`config.mk`:
```
export PLATFORM = asap7
export DESIGN_NAME = stbus_rx_deframer
export DESIGN_NICKNAME = d
export VERILOG_FILES = /design/src/rtl/stbus_rx_deframer.sv
export SDC_FILE = /design/constraint.sdc
export NUM_CORES = 1
export LEC_CHECK = 0
export ABC_CLOCK_PERIOD_IN_PS = 450
export BUFFER_PORTS_ARGS = -buffer_cell BUFx2_ASAP7_75t_R
export CAP_MARGIN = 0
export CORE_MARGIN = 1.2
export CORE_UTILIZATION = 50
export CORNER = BC
export DETAILED_ROUTE_END_ITERATION = 10
export PLACE_DENSITY = 0.69
export SLEW_MARGIN = 20
export SYNTH_ARGS = -nofsm -noshare
export SYNTH_HDL_FRONTEND = slang
export SYNTH_SLANG_ARGS = --single-unit
```
`constraint.sdc`:
```
# times in ps, capacitances in fF
create_clock -name clk50 -period 450 [get_ports clk50]
set_input_delay 45 -clock clk50 [delete_from_list [all_inputs] [get_ports clk50]]
set_output_delay 45 -clock clk50 [all_outputs]
set_load 1 [all_outputs]
```
`src/rtl/stbus_rx_deframer.sv`:
```
// rtl/stbus_rx_deframer.sv - DT serial TDM receive deframer: c4/f0 oversampling, byte assembly, frame lock
module stbus_rx_deframer #(
    parameter int CHANNELS    = 32,
    parameter int BITS_PER_CH = 8,
    parameter int BIT_DIV     = 2,
    parameter int SYNC_STAGES = 2,
    localparam int CH_W = (CHANNELS > 1) ? $clog2(CHANNELS) : 1
) (
    input  logic            clk50,
    input  logic            reset_in_rg,
    input  logic            c4,
    input  logic            f0,
    input  logic            data_from_dt,
    input  logic            enable,
    output logic [7:0]      byte_data,
    output logic [CH_W-1:0] byte_channel,
    output logic            byte_valid,
    output logic            frame_start,
    output logic            locked,
    output logic            frame_err,
    output logic [15:0]     frame_count
);
    localparam int PH_W  = (BIT_DIV > 1) ? $clog2(BIT_DIV) : 1;
    localparam int BIT_W = $clog2(BITS_PER_CH);
    localparam logic [PH_W-1:0]  PH_LAST  = PH_W'(BIT_DIV - 1);
    localparam logic [BIT_W-1:0] BIT_LAST = BIT_W'(BITS_PER_CH - 1);
    localparam logic [CH_W-1:0]  CH_LAST  = CH_W'(CHANNELS - 1);

    typedef enum logic {HUNT, RUN} state_t;
    state_t state, state_nxt;

    logic [SYNC_STAGES-1:0] c4_sync, f0_sync, data_sync;
    logic c4_prev, c4_rise, f0_r, data_r;

    logic [PH_W-1:0]        ph;
    logic [BIT_W-1:0]       bit_cnt;
    logic [CH_W-1:0]        ch;
    logic                   frame_full;
    logic [BITS_PER_CH-1:0] shift_reg, shift_nxt, byte_nxt;

    logic ev_start, ev_data, ev_aligned, ev_early, ev_miss;
    logic ph_last, bit_last, ch_last;

    // f0 and data are delayed alongside the edge register so all three stay aligned.
    always_ff @(posedge clk50) begin
        if (reset_in_rg) begin
            c4_sync   <= '0;
            f0_sync   <= '0;
            data_sync <= '0;
            c4_prev   <= 1'b0;
            c4_rise   <= 1'b0;
            f0_r      <= 1'b0;
            data_r    <= 1'b0;
        end else begin
            c4_sync   <= {c4_sync[SYNC_STAGES-2:0], c4};
            f0_sync   <= {f0_sync[SYNC_STAGES-2:0], f0};
            data_sync <= {data_sync[SYNC_STAGES-2:0], data_from_dt};
            c4_prev   <= c4_sync[SYNC_STAGES-1];
            c4_rise   <= c4_sync[SYNC_STAGES-1] & ~c4_prev;
            f0_r      <= f0_sync[SYNC_STAGES-1];
            data_r    <= data_sync[SYNC_STAGES-1];
        end
    end

    always_ff @(posedge clk50) begin
        if (reset_in_rg) state <= HUNT;
        else             state <= state_nxt;
    end

    always_comb begin
        state_nxt  = state;
        ev_start   = 1'b0;
        ev_data    = 1'b0;
        ev_aligned = 1'b0;
        ev_early   = 1'b0;
        ev_miss    = 1'b0;
        if (!enable) begin
            state_nxt = HUNT;
        end else if (c4_rise) begin
            case (state)
                HUNT: begin
                    if (!f0_r) begin
                        state_nxt = RUN;
                        ev_start  = 1'b1;
                    end
                end
                RUN: begin
                    if (!f0_r) begin
                        if (frame_full) ev_aligned = 1'b1;
                        else            ev_early   = 1'b1;
                    end else if (frame_full) begin
                        ev_miss   = 1'b1;
                        state_nxt = HUNT;
                    end else begin
                        ev_data = 1'b1;
                    end
                end
                default: state_nxt = HUNT;
            endcase
        end
    end

    always_comb begin
        ph_last   = (ph == PH_LAST);
        bit_last  = (bit_cnt == BIT_LAST);
        ch_last   = (ch == CH_LAST);
        shift_nxt = {shift_reg[BITS_PER_CH-2:0], data_r};
        byte_nxt  = (ph == '0) ? shift_nxt : shift_reg;
    end

    always_ff @(posedge clk50) begin
        if (reset_in_rg) begin
            ph           <= '0;
            bit_cnt      <= '0;
            ch           <= '0;
            frame_full   <= 1'b0;
            shift_reg    <= '0;
            byte_data    <= '0;
            byte_channel <= '0;
            byte_valid   <= 1'b0;
            frame_start  <= 1'b0;
            frame_err    <= 1'b0;
            locked       <= 1'b0;
            frame_count  <= '0;
        end else begin
            byte_valid  <= 1'b0;
            frame_start <= 1'b0;
            frame_err   <= 1'b0;
            if (!enable) locked <= 1'b0;

            if (ev_start || ev_aligned || ev_early) begin
                ph         <= '0;
                bit_cnt    <= '0;
                ch         <= '0;
                frame_full <= 1'b0;
                shift_reg  <= '0;
            end
            if (ev_aligned) begin
                frame_start <= 1'b1;
                frame_count <= frame_count + 16'd1;
                locked      <= 1'b1;
            end
            if (ev_early || ev_miss) begin
                frame_err <= 1'b1;
                locked    <= 1'b0;
            end

            if (ev_data) begin
                if (ph == '0) shift_reg <= shift_nxt;
                ph <= ph_last ? '0 : ph + 1'b1;
                if (ph_last) begin
                    bit_cnt <= bit_last ? '0 : bit_cnt + 1'b1;
                    if (bit_last) begin
                        byte_valid   <= 1'b1;
                        byte_data    <= byte_nxt;
                        byte_channel <= ch;
                        ch           <= ch_last ? '0 : ch + 1'b1;
                        if (ch_last) frame_full <= 1'b1;
                    end
                end
            end
        end
    end
endmodule

```
`asap7_excerpts/config.mk`:
```
# Some lines of asap7/config.mk
# A value set with ?= is a default, which the design's own settings replace.
export DONT_USE_CELLS          = *x1p*_ASAP7* *xp*_ASAP7*
export DONT_USE_CELLS          += SDF* ICG*
export IO_PLACER_H             ?= M4
export IO_PLACER_V             ?= M5
export MIN_ROUTING_LAYER       ?= M2
export MIN_CLK_ROUTING_LAYER   ?= M4
export MAX_ROUTING_LAYER       ?= M7
```
`asap7_excerpts/tech.lef`:
```
# Some lines of asap7/lef/asap7_tech_1x_201209.lef
LAYER M1
  TYPE ROUTING ;
  DIRECTION VERTICAL ;
  PITCH 0.036 ;
  WIDTH 0.018 ;
END M1
LAYER M2
  TYPE ROUTING ;
  DIRECTION HORIZONTAL ;
  WIDTH 0.018 ;
  PITCH 0.045 0.036 ;
END M2
LAYER M3
  TYPE ROUTING ;
  DIRECTION VERTICAL ;
  PITCH 0.036 ;
  WIDTH 0.018 ;
END M3
LAYER M4
  TYPE ROUTING ;
  DIRECTION HORIZONTAL ;
  PITCH 0.048 ;
  WIDTH 0.024 ;
END M4
LAYER M5
  TYPE ROUTING ;
  DIRECTION VERTICAL ;
  PITCH 0.048 ;
  WIDTH 0.024 ;
END M5
LAYER M6
  TYPE ROUTING ;
  DIRECTION HORIZONTAL ;
  PITCH 0.064 ;
  WIDTH 0.032 ;
END M6
LAYER M7
  TYPE ROUTING ;
  DIRECTION VERTICAL ;
  PITCH 0.064 ;
  WIDTH 0.032 ;
  TYPE ROUTING ;
  DIRECTION VERTICAL ;
END M7
# Some lines of asap7/lef/asap7sc7p5t_28_R_1x_220121a.lef
SITE asap7sc7p5t
  CLASS CORE ;
  SIZE 0.054 BY 0.270 ;
END asap7sc7p5t
```
`asap7_excerpts/setRC.tcl`:
```
# Some lines of asap7/setRC.tcl
# Resistance in kohm and capacitance in fF, per um of wire. Final timing uses extracted values instead.
set_layer_rc -layer M2 -resistance 4.62311E-02 -capacitance 1.84542E-01
set_layer_rc -layer M3 -resistance 3.63251E-02 -capacitance 1.53955E-01
set_layer_rc -layer M4 -resistance 2.03083E-02 -capacitance 1.89434E-01
set_layer_rc -layer M5 -resistance 1.93005E-02 -capacitance 1.71593E-01
set_layer_rc -layer M6 -resistance 1.18619E-02 -capacitance 1.76146E-01
set_layer_rc -layer M7 -resistance 1.25311E-02 -capacitance 1.47030E-01
set_wire_rc -signal -resistance 3.23151E-02 -capacitance 1.73323E-01
set_wire_rc -clock -resistance 5.13971E-02 -capacitance 1.44549E-01
```
`asap7_excerpts/cells.lib`:
```
/* Parts of the Liberty data used for synthesis and timing (excerpt, values as in the source).
   Cells: for some kinds of gate, the type with the most total area after synthesis (run 1). Some
   cells of the worst setup path after layout (run 1) are included. Delay tables are given for some
   arcs of that path, cut to the rows and columns near its slews and loads. Where several tables fit
   an arc's edges, the slowest sets its delay; tables that set no delay on this path are left out.
   Further tables are examples, with their first few index points only. All files have the units and
   conditions of the first. Other cells, attributes and tables are omitted. */
/* asap7/lib/NLDM/asap7sc7p5t_INVBUF_RVT_FF_nldm_220122.lib.gz */
library (asap7sc7p5t_INVBUF_RVT_FF_nldm_211120) {
  delay_model : table_lookup;
  capacitive_load_unit (1,ff);
  leakage_power_unit : "1pW";
  time_unit : "1ps";
  voltage_unit : "1V";
  nom_temperature : 0;
  nom_voltage : 0.77;
  operating_conditions (PVT_0P77V_0C) {
    process : 1;
    temperature : 0;
    voltage : 0.77;
  }
  lu_table_template (delay_template_7x7_x1) {
    variable_1 : input_net_transition;
    variable_2 : total_output_net_capacitance;
  }
  cell (INVx1_ASAP7_75t_R) {
    area : 0.04374;
    leakage_power () {
      value : 32.6162;
    }
    pin (Y) {
      direction : output;
      function : "!A";
      max_capacitance : 46.08;
      timing () {
        related_pin : "A";
        timing_sense : negative_unate;
        timing_type : combinational;
        cell_fall (delay_template_7x7_x1) {
          index_1 ("40, 80, 160");
          index_2 ("2.88, 5.76");
          values ( \
            "18.6943, 27.2499", \
            "24.021, 35.6269", \
            "30.6629, 45.8437" \
          );
        }
      }
    }
    pin (A) {
      direction : input;
      capacitance : 0.683716;
    }
  }
}
/* asap7/lib/NLDM/asap7sc7p5t_OA_RVT_FF_nldm_211120.lib.gz */
library (asap7sc7p5t_OA_RVT_FF_nldm_211120) {
  lu_table_template (delay_template_7x7_x1) {
    variable_1 : input_net_transition;
    variable_2 : total_output_net_capacitance;
  }
  cell (OAI22x1_ASAP7_75t_R) {
    area : 0.1458;
    pin (Y) {
      direction : output;
      function : "(!A1 * !A2) + (!B1 * !B2)";
      max_capacitance : 46.08;
      timing () {
        related_pin : "A2";
        timing_sense : negative_unate;
        timing_type : combinational;
        when : "(!A1 * B1 * !B2)";
        cell_rise (delay_template_7x7_x1) {
          index_1 ("40, 80, 160");
          index_2 ("0.72, 1.44");
          values ( \
            "14.253, 17.5424", \
            "18.7911, 22.9793", \
            "25.7618, 30.9559" \
          );
        }
      }
    }
    pin (A1) {
      direction : input;
      capacitance : 1.19764;
    }
    pin (A2) {
      direction : input;
      capacitance : 1.33519;
    }
    pin (B1) {
      direction : input;
      capacitance : 1.10439;
    }
    pin (B2) {
      direction : input;
      capacitance : 1.24926;
    }
  }
}
/* asap7/lib/NLDM/asap7sc7p5t_SIMPLE_RVT_FF_nldm_211120.lib.gz */
library (asap7sc7p5t_SIMPLE_RVT_FF_nldm_250407) {
  lu_table_template (delay_template_7x7) {
    variable_1 : input_net_transition;
    variable_2 : total_output_net_capacitance;
  }
  power_lut_template (power_template_7x7) {
    variable_1 : input_transition_time;
    variable_2 : total_output_net_capacitance;
  }
  cell (OR3x1_ASAP7_75t_R) {
    area : 0.08748;
    cell_leakage_power : 72.8067;
    leakage_power () {
      value : 72.8067;
    }
    pin (Y) {
      direction : output;
      function : "(A) + (B) + (C)";
      max_capacitance : 46.08;
      timing () {
        related_pin : "B";
        timing_sense : positive_unate;
        timing_type : combinational;
        cell_fall (delay_template_7x7) {
          index_1 ("40, 80");
          index_2 ("11.52, 23.04");
          values ( \
            "54.3197, 81.0686", \
            "60.2711, 87.1582" \
          );
        }
      }
      internal_power () {
        related_pin : "C";
        rise_power (power_template_7x7) {
          index_1 ("5, 10");
          index_2 ("0.72, 1.44, 2.88");
          values ( \
            "0.327337, 0.338049, 0.346841", \
            "0.319188, 0.327706, 0.337795" \
          );
        }
      }
    }
    pin (A) {
      direction : input;
      capacitance : 0.653695;
    }
    pin (B) {
      direction : input;
      capacitance : 0.613187;
    }
    pin (C) {
      direction : input;
      capacitance : 0.646268;
    }
  }
  cell (OR5x1_ASAP7_75t_R) {
    area : 0.11664;
    pin (Y) {
      direction : output;
      function : "(A) + (B) + (C) + (D) + (E)";
      max_capacitance : 46.08;
      timing () {
        related_pin : "B";
        timing_sense : positive_unate;
        timing_type : combinational;
        cell_fall (delay_template_7x7) {
          index_1 ("20, 40");
          index_2 ("11.52, 23.04");
          values ( \
            "62.2066, 89.4968", \
            "66.4131, 93.7311" \
          );
        }
      }
    }
    pin (A) {
      direction : input;
      capacitance : 0.56734;
    }
    pin (B) {
      direction : input;
      capacitance : 0.522478;
    }
    pin (C) {
      direction : input;
      capacitance : 0.520474;
    }
    pin (D) {
      direction : input;
      capacitance : 0.52088;
    }
    pin (E) {
      direction : input;
      capacitance : 0.561649;
    }
  }
}
/* asap7/lib/NLDM/asap7sc7p5t_SEQ_RVT_FF_nldm_220123.lib */
library (asap7sc7p5t_SEQ_RVT_FF_nldm_220123) {
  lu_table_template (delay_template_7x7) {
    variable_1 : input_net_transition;
    variable_2 : total_output_net_capacitance;
  }
  power_lut_template (passive_power_template_7x1) {
    variable_1 : input_transition_time;
  }
  cell (DFFHQNx1_ASAP7_75t_R) {
    area : 0.2916;
    leakage_power () {
      value : 150.698;
    }
    pin (QN) {
      direction : output;
      function : "IQN";
      max_capacitance : 46.08;
      timing () {
        related_pin : "CLK";
        timing_sense : non_unate;
        timing_type : rising_edge;
        cell_rise (delay_template_7x7) {
          index_1 ("20, 40");
          index_2 ("2.88, 5.76, 11.52");
          values ( \
            "46.6707, 55.7888, 71.7458", \
            "50.3807, 59.4977, 75.4545" \
          );
        }
      }
    }
    pin (CLK) {
      direction : input;
      capacitance : 0.52201;
      internal_power () {
        when : "(!D * !QN)";
        fall_power (passive_power_template_7x1) {
          index_1 ("5, 10, 20");
          values ( \
            "0.729938, 0.724046, 0.718802" \
          );
        }
      }
    }
    pin (D) {
      direction : input;
      capacitance : 0.62135;
    }
    ff (IQN,IQNN) {
      clocked_on : "CLK";
      next_state : "!D";
    }
  }
}
```
### Use of the excerpt's cells after synthesis (run 1)

Cells by type:

| cell type | count | area of all instances (um2) |
|---|---|---|
| DFFHQNx1 | 62 | 18.079 |
| OR3x1 | 27 | 2.362 |
| INVx1 | 46 | 2.012 |
| OAI22x1 | 9 | 1.312 |
| OR5x1 | 6 | 0.700 |
| types not in the excerpt (24) | 153 | 15.674 |
| all cells | 303 | 40.139 |

### Worst setup path after layout (run 1), arc by arc

With extracted wires. A load is pins plus wire; the timer also models wire resistance, so a delay can differ from the table's value at that load.

| start of the path | value |
|---|---|
| kind | reg-to-reg |
| clock arrival at the launching flip-flop | 43.4 ps |

Arc by arc:

| cell type | arc | transitions | input wire delay (ps) | input transition (ps) | load (fF) | cell delay (ps) | output arrival (ps) |
|---|---|---|---|---|---|---|---|
| DFFHQNx1 | CLK to QN | rise to rise | 0.0 | 21.6 | 5.17 | 54.0 | 97.4 |
| INVx1 | A to Y | rise to fall | 0.4 | 40.0 | 4.49 | 23.3 | 121.1 |
| OR5x1 | B to Y | fall to fall | 0.2 | 31.9 | 12.50 | 65.7 | 187.0 |
| OR3x1 | B to Y | fall to fall | 2.3 | 73.3 | 12.86 | 61.0 | 250.3 |
| OAI22x1 | A2 to Y | fall to rise | 2.7 | 72.7 | 0.73 | 18.0 | 271.1 |

| end of the path | value |
|---|---|
| data arrival time | 271.1 ps |
| required time | 482.6 ps |
| path slack | 211.5 ps |

==> metrics.csv, run 1 <==
stage,metric,value,unit
outcome,status,"complete, no violations",
clock_network,clock tree buffer depth,2,
sta,final setup violation count,0,
clock_network,Root Driver,BUFx2,
floorplanning,FP Rows,32,
floorplanning,Initial Utilization,52.14,%
sta,number of hold violations in the final report,0,
sta,Layout Skew,3.658,ps
logic_synthesis,syn_area_per_cell,0.1325,um^2
logic_synthesis,post-synthesis sequential area ratio,45.04,%
power_and_ir_drop,P_sw,0.00008229,W
layout,Fill cells,424,
floorplanning,Ports,39,
drt,via count,2669,
sta,Slew @ Worst Pin,121.4,ps
power_and_ir_drop,Comb pwr share,2.8,%
critical_path,R2R Path End,byte_data[0],
clock_network,number of post-CTS setup repair buffers,0,
clock_network,CTS buffer count,9,
critical_path,critical path endpoint category,register,
sta,post-layout min period,238.5,ps
floorplanning,die area,129.0,um^2
clock_network,Clock transition at path regs,23,ps
clock_network,H-tree depth,3,
clock_network,post-cts sizing count,0,
layout,Multi-input gate area,18.55,um^2
drt,First-pass DRT Iterations,2,
critical_path,type of the worst setup path,register to register,
run,Max-Cap Viols,0,
layout,most frequent cells in the layout,"62 x DFFHQNx1, 48 x BUFx2, 46 x INVx1, 27 x OR3x1, 22 x OR2x2",
critical_path,worst setup path endpoint,byte_data[0],
logic_synthesis,Syn Nets,309,
placed_design,DP Worst Slack,213.8,ps
placed_design,Final HPWL DP,455.2,um
global_route,largest net degree at the start of global routing,27,
critical_path,RR Startpoint,frame_full,
floorplanning,Horiz. Die Dim,11.36,um
logic_synthesis,Yosys Warn Count,1,
drt,post-DR wirelength/cell,1.583,um
drt,Post-route DRC,0,
critical_path,"Slowest-stage cell, CP",OR5x1,
global_route,remaining global-route overflow,0,
min_path,hold path cells,2,
critical_path,total stage count of the critical path,4,
drt,drt via density,6.590,
drt,Routed Antenna Nets,0,
global_route,first-pass GRT wire length,1066,um
critical_path,"delay-heaviest family, CP",simple AND/OR/NAND/NOR gates,
power_and_ir_drop,Pwr Total,0.0003454,W
placed_design,placer congestion estimate,0.5179,
global_route,Tot GR Track Use,6.374,%
drt,M3 WL post-DR,292,um
layout,layout cell share with drive strength beyond 1,30.79,%
layout,Area Overhead vs Synth,11.44,%
drt,routed wl M4,62,um
power_and_ir_drop,Net Sw Frac,23.83,%
power_and_ir_drop,Clock Power Share,36.9,%
critical_path,FF-to-FF path depth,4,
clock_network,CTS tree,done,
power_and_ir_drop,leakage,26.64,nW
critical_path,WP data required,483,ps
critical_path,CP max FO,15,
power_and_ir_drop,Pint,0.0002631,W
logic_synthesis,"FF+latch count, synth",62,
layout,register area,18.08,um^2
clock_network,# hold bufs at CTS,0,
power_and_ir_drop,pwr dens,7721,mW/mm^2
drt,final wirelength,641,um
critical_path,flop-to-flop setup slack,211,ps
sta,Worst slew margin,62.05,%
layout,nets,343,
critical_path,Buf/Inv on CP,1,
sta,Slew Limit Fails,0,
clock_network,clk sinks,62,
drt,M2 WL,263,um
sta,Final WS setup,211.5,ps
clock_network,Clock Latency Late Sink,45,ps
layout,ANT cells,0,
layout,"commonest non-fill, non-tap cell in the layout",DFFHQNx1,
critical_path,CP Data Arrival Time,271,ps
power_and_ir_drop,Sequential Power Share,60.3,%
critical_path,CP peak stage delay,66,ps
sta,RSZ-0062 raised after global routing,false,
floorplanning,core area,76.98,um^2
critical_path,Critical Path Start,frame_full,
logic_synthesis,"Cell Area, Synth",40.14,um^2
sta,Fmax,4192,MHz
logic_synthesis,Unique masters post-synth,29,
placed_design,port buffer count,38,
floorplanning,Die Span Y,11.36,um
layout,max FFs per register,16,
sta,setup tns final,0,ps
sta,final worst-path cycle share,53.01,%
drt,Iteration-0 DRC Markers,45,
min_path,worst hold path class,input pin to register,
logic_synthesis,post-synthesis instance total,303,
power_and_ir_drop,Peak VDD IR,0.001986,V
critical_path,startpoint types,register,
global_route,number of global-route vias before repair,2478,
critical_path,crit path cell chain,INVx1 -> OR5x1 -> OR3x1 -> OAI22x1,
-- how the worst min path moves through the flow --
stage | end | slack [ps] | from
finish | data_sync[0] | 9 | data_from_dt
global route | data_sync[0] | 6 | data_from_dt
CTS | data_sync[0] | 8 | data_from_dt
detailed placement | data_r | 33 | data_sync[1]
global placement | data_r | 33 | data_sync[1]
floorplan | c4_sync[1] | 33 | c4_sync[0]
-- cells by family (layout without fill, tap and decap cells) --
logic type | count (synthesis) | after routing | synth area share [%]
AOI/OAI and AO/OA | 53 | 53 | 16.13
xor gates and xnor gates | 2 | 2 | 0.7991
buffers and inverters | 63 | 101 | 8.754
DFF | 62 | 62 | 45.04
and+or+nand+nor | 123 | 123 | 29.28
-- per-layer routing --
layer  up-vias  share of wire (%)  track usage [%]
M1        1107                  -                -
M2        1400                 41            14.52
M3         135                 46            11.28
M4          27                9.7            2.921
M5           0                3.7            2.728
M6           0                  0                0
M7           -                  0                0
-- through the flow --
stage	utilization [%]	area [um^2]	hold slack (ps)	std cells
finish	58.11	44.73	9.483	405
global route	58.11	44.73	6.452	405
CTS	58.11	44.73	8.365	405
detailed placement	56.42	43.43	33.05	390
global placement	56.42	43.43	32.85	390
floorplan	-	40.14	32.84	303
-- Yosys cell counts, drive strengths merged --
cell     n  area (um^2)
DFFHQN  62        18.08
INV     47        2.085
OR3     27        2.362
OR2     22        1.925
NOR2    19        1.662
BUF     16        1.429
OR4     14        1.429
AND3    12        1.064
AOI21   11        1.283
OA211   10        1.166
OAI22    9        1.312
AND2     7       0.6124
AND5     7       0.8165
OAI21    7       0.8165
AO21     6       0.5249
OA21     6       0.6124
OR5      6       0.6998
NOR3     5       0.8019
AND4     2       0.2041
NAND2    2       0.1750
XNOR2    2       0.3208
AO22     1       0.1312
AO31     1       0.2333
AOI211   1       0.1750
OA31     1       0.2187
-- power groups by stage --
| stage | Combinational [W] | Sequential, W | Clock, W |
|---|---|---|---|
| 4_1_cts | 0.00000963 | 0.000208 | 0.000129 |
| 6_report | 0.00000958 | 0.000208 | 0.000128 |
| 2_1_floorplan | 0.00000908 | 0.000216 | 0 |
| 3_5_place_dp | 0.00000965 | 0.000217 | 0 |
| 5_1_grt | 0.0000101 | 0.000208 | 0.000137 |
| 3_3_place_gp | 0.00000959 | 0.000217 | 0 |
-- cell type report --
class | count | share of cell area [%]
multi-input combinational | 178 | 41.46
timing repair buffer | 39 | 6.389
tap | 64 | 4.172
clock inverter | 3 | 0.4889
inverter | 47 | 4.661
sequential | 62 | 40.42
clock buffer | 12 | 2.412
No activity file was read; power rests on OpenSTA's default activity.
==> inputs of run 2 (changes only) <==
- ABC_CLOCK_PERIOD_IN_PS: 450 -> 222
- clock period: 450 -> 222 ps (I/O delays scaled with it)
==> run 2 against run 1 <==
- core utilization grew 2.3 points
- worst hold slack got worse by 4.2 ps
- die area did not move
- total power is 120% higher
- critical path depth stayed put
- non-clock buffer count is 17 higher
==> metrics.csv, run 2 (same netlist as run 1, synthesis figures left out) <==
stage,metric,value,unit
sta,Layout Skew,4.269,ps
floorplanning,Initial Utilization,52.14,%
critical_path,CP Data Arrival Time,233,ps
critical_path,critical path endpoint category,register,
drt,Iteration-0 DRC Markers,55,
sta,post-layout min period,200.2,ps
sta,Slew Limit Fails,0,
clock_network,Clock transition at path regs,23,ps
critical_path,WP data required,254,ps
clock_network,number of post-CTS setup repair buffers,0,
sta,final setup violation count,0,
placed_design,port buffer count,38,
placed_design,Final HPWL DP,466.1,um
clock_network,clock tree buffer depth,2,
critical_path,type of the worst setup path,register to register,
clock_network,post-cts sizing count,0,
layout,Multi-input gate area,18.55,um^2
critical_path,CP max FO,9,
power_and_ir_drop,Peak VDD IR,0.003776,V
drt,post-DR wirelength/cell,1.605,um
floorplanning,die area,129.0,um^2
drt,via count,2829,
drt,Post-route DRC,0,
sta,final worst-path cycle share,90.19,%
run,Max-Cap Viols,0,
placed_design,DP Area,44.22,um^2
sta,Fmax,4995,MHz
outcome,status,"complete, no violations",
clock_network,Clock Latency Late Sink,46,ps
sta,final hold slack,5.265,ps
layout,register area,18.08,um^2
layout,Final Instance Area,46.54,um^2
global_route,Tot GR Track Use,6.755,%
layout,"commonest non-fill, non-tap cell in the layout",DFFHQNx1,
sta,setup tns final,0,ps
drt,Routed Antenna Nets,0,
floorplanning,core area,76.98,um^2
floorplanning,Die Span Y,11.36,um
layout,ANT cells,0,
drt,drt via density,6.688,
power_and_ir_drop,pwr dens,16600,mW/mm^2
clock_network,CTS tree,done,
drt,First-pass DRT Iterations,3,
global_route,largest net degree at the start of global routing,25,
clock_network,Root Driver,BUFx2,
sta,Worst slew margin,72.41,%
floorplanning,Horiz. Die Dim,11.36,um
global_route,remaining global-route overflow,0,
layout,layout cell share with drive strength beyond 1,34.26,%
sta,Slew @ Worst Pin,88.28,ps
layout,nets,360,
layout,Fill cells,432,
clock_network,CTS buffer count,9,
sta,RSZ-0062 raised after global routing,false,
clock_network,clk sinks,62,
critical_path,startpoint types,register,
clock_network,H-tree depth,3,
min_path,worst hold path class,input pin to register,
floorplanning,Ports,39,
layout,max FFs per register,16,
sta,number of hold violations in the final report,0,
layout,Area Overhead vs Synth,15.95,%
floorplanning,FP Rows,32,
global_route,first-pass GRT wire length,1125,um
global_route,number of global-route vias before repair,2614,
placed_design,placer congestion estimate,0.5235,
power_and_ir_drop,leakage,28.53,nW
drt,final wirelength,679,um
layout,most frequent cells in the layout,"62 x DFFHQNx1, 56 x BUFx2, 46 x INVx1, 27 x OR3x1, 22 x OR2x2",
-- run 2: repair_timing --
item	4_1_cts	5_1_grt
hold endpoints to repair	8	0
setup endpoints to repair	0	0
hold buffers	8	0
-- run 2: report_power, final --
part	total (W)	internal (W)	leakage (nW)	switching, W
clock	0.000326	0.000174	1.34	0.000153
sequential	0.000422	0.000420	10.2	0.00000131
combinational	0.0000247	0.00000918	17.0	0.0000155
total	0.000773	0.000603	28.5	0.000169
-- run 2: final cells by class --
type                       instances  share of cell area [%]
multi-input combinational        178                   39.85
tap                               64                   4.010
sequential                        62                   38.85
timing repair buffer              56                   9.085
clock buffer                      15                   3.571
clock inverter                     1                  0.1566
inverter                          47                   4.480
-- run 2: per-layer routing --
metal / global-route usage [%] / routed length (um) / up-vias / part of all wire (%)
M7: 0 / 0 / - / 0
M6: 0 / 0 / 0 / 0
M5: 2.959 / 24 / 2 / 3.5
M4: 2.508 / 62 / 26 / 9.1
M3: 12.82 / 317 / 144 / 47
M2: 14.82 / 274 / 1515 / 40
M1: - / - / 1142 / -
-- run 2: critical path: stages, from the launching register on --
cell      delay (ps)
DFFHQNx1          54
INVx1             23
OR5x1             37
OR3x1             54
OAI22x1           18
-- run 2: path summary, 6_finish.rpt --
path         depth (start not counted)         endpoint  slack [ps]        start
max reg2reg                          4  byte_channel[2]          22   frame_full
min                                  3   frame_count[9]           5  reset_in_rg
min reg2reg                          1       f0_sync[1]          33   f0_sync[0]
max                                  4  byte_channel[2]          22   frame_full
-- run 2: per-stage QoR --
stage / total power (W) / setup slack [ps] / cells / utilization [%]
after detailed placement: 0.0004605 / 26.90 / 399 / 57.44
after global routing: 0.0007885 / 17.82 / 423 / 60.45
after CTS: 0.0007757 / 24.05 / 423 / 60.45
after global placement: 0.0004604 / 28.65 / 399 / 57.44
after floorplan: 0.0004572 / 33.85 / 303 / -
final: 0.0007726 / 21.78 / 423 / 60.45
==> inputs of run 3 (changes only) <==
- CORE_MARGIN: 1.2 -> unset
- SETUP_SLACK_MARGIN: unset -> 40.0
==> run 3 against run 2 <==
- non-clock buffer count up 3
- total power is 0.89% higher
- sequential power about the same
- via count fell by 3.5%
- setup slack improved by 18 ps
- final cell count rose by 0.71%
- count of clock-buffer cells in the layout did not move
- sequential share of layout area is 0.79 points lower
- register-to-register slack better by 18 ps
- core utilization up 1.4 points
- worst hold slack improved by 3.7 ps
- clock skew about the same
==> metrics.csv, run 3 (same netlist as run 1, synthesis figures left out) <==
stage,metric,value,unit
clock_network,clk sinks,62,
layout,Final Instance Area,47.62,um^2
drt,Iteration-0 DRC Markers,92,
layout,max FFs per register,16,
floorplanning,Horiz. Die Dim,10.96,um
critical_path,type of the worst setup path,register to register,
drt,First-pass DRT Iterations,3,
critical_path,RR Startpoint,c4_rise,
sta,setup tns final,0,ps
sta,post-layout min period,182.2,ps
placed_design,port buffer count,38,
layout,"commonest non-fill, non-tap cell in the layout",DFFHQNx1,
drt,Post-route DRC,0,
drt,Routed Antenna Nets,0,
floorplanning,FP Rows,32,
layout,nets,363,
floorplanning,Ports,39,
clock_network,Clock Latency Late Sink,45,ps
critical_path,flop-to-flop setup slack,40,ps
min_path,hold path cells,3,
min_path,worst hold path class,input pin to register,
clock_network,clock tree buffer depth,2,
placed_design,DP Area,43.87,um^2
layout,Finished Layout Cells,426,
layout,ANT cells,0,
clock_network,CTS tree,done,
global_route,first-pass GRT wire length,1103,um
clock_network,Clock transition at path regs,25,ps
clock_network,Root Driver,BUFx2,
floorplanning,Initial Utilization,52.14,%
min_path,worst hold start,enable,
floorplanning,core area,76.98,um^2
sta,Layout Skew,4.238,ps
critical_path,FF-to-FF path depth,5,
clock_network,H-tree depth,3,
power_and_ir_drop,Peak VDD IR,0.003840,V
sta,final setup violation count,0,
sta,Fmax,5487,MHz
critical_path,"Slowest-stage cell, CP",DFFHQNx2,
floorplanning,Die Span Y,10.96,um
placed_design,cell total after placement,394,
sta,final worst-path cycle share,82.09,%
critical_path,"delay-heaviest family, CP",simple AND/OR/NAND/NOR gates,
global_route,Tot GR Track Use,6.974,%
critical_path,crit path cell chain,OR2x2 -> OR5x2 -> BUFx6f -> OA21x2 -> NOR3x1,
global_route,largest net degree at the start of global routing,47,
global_route,remaining global-route overflow,0,
floorplanning,die area,120.1,um^2
global_route,number of global-route vias before repair,2600,
layout,layout cell share with drive strength beyond 1,37.85,%
critical_path,CP max FO,8,
sta,RSZ-0062 raised after global routing,true,
sta,Slew @ Worst Pin,115.1,ps
placed_design,Final HPWL DP,435.2,um
clock_network,CTS buffer count,9,
critical_path,R2R Path End,frame_count[5],
placed_design,placer congestion estimate,0.5178,
power_and_ir_drop,leakage,30.25,nW
drt,via count,2729,
drt,drt via density,6.406,
critical_path,CP peak stage delay,50,ps
run,Max-Cap Viols,0,
drt,post-DR wirelength/cell,1.554,um
critical_path,CP Data Arrival Time,215,ps
critical_path,startpoint types,register,
outcome,status,"complete, no violations",
layout,most frequent cells in the layout,"59 x DFFHQNx1, 56 x BUFx2, 44 x INVx1, 25 x OR3x1, 22 x OR2x2",
critical_path,WP data required,255,ps
sta,number of hold violations in the final report,0,
power_and_ir_drop,Pwr Total,0.0007795,W
critical_path,Buf/Inv on CP,1,
power_and_ir_drop,pwr dens,16370,mW/mm^2
drt,final wirelength,662,um
min_path,hold endpoint,frame_err,
layout,Area Overhead vs Synth,18.63,%
sta,Worst slew margin,64.04,%
critical_path,critical path endpoint category,register,
sta,Slew Limit Fails,0,
## run 3: cell type report
class                   count  area [um^2]
clock buffers              15        1.706
clock inverters             1      0.07290
fillers                   421        29.36
inverters                  47        2.114
multi-input cells         178        19.00
flip-flops and latches     62        18.12
well taps                  64        1.866
repair buffers             59        4.739
## run 3: how the worst max path moves through the flow
stage | endpoint | cells past startpoint | from | slack, ps
4_1_cts | frame_count[5] | 5 | c4_rise | 41
6_report | frame_count[5] | 5 | c4_rise | 40
5_1_grt | frame_count[5] | 5 | c4_rise | 37
3_3_place_gp | frame_count[3] | 5 | c4_rise | 33
2_1_floorplan | frame_count[15] | 5 | c4_rise | 40
3_5_place_dp | frame_count[3] | 5 | c4_rise | 31
## run 3: metal layers
layer	global-route usage (%)	wire length [um]
M7	0	0
M4	3.290	51
M6	0	0
M2	15.52	274
M5	2.450	19
M3	12.97	317
## run 3: power by group
group	internal (W)	switching, W
logic	0.00000910	0.0000155
registers	0.000420	0.00000144
clock network	0.000179	0.000155
## run 3: metrics by stage
step | hold slack (ps) | setup slack [ps] | util, %
floorplan | 24.35 | 40.27 | -
global placement | 32.92 | 32.62 | 56.99
detailed placement | 33.27 | 30.55 | 56.99
CTS | 7.833 | 41.39 | 60.74
global route | 5.674 | 36.71 | 61.86
finish | 8.964 | 39.75 | 61.86
## run 3: worst reg2reg max path, stage by stage (launching register included)
cell      delay (ps)
DFFHQNx2          50
OR2x2             22
OR5x2             49
BUFx6f            20
OA21x2            19
NOR3x1            10
## run 3: what timing repair did
item	4_1_cts	5_1_grt
hold buffers	7	0
pin swaps	0	3
endpoints found under the setup margin	20	20
resized for setup	7	6
setup buffers	2	7
hold endpoints to repair	5	0
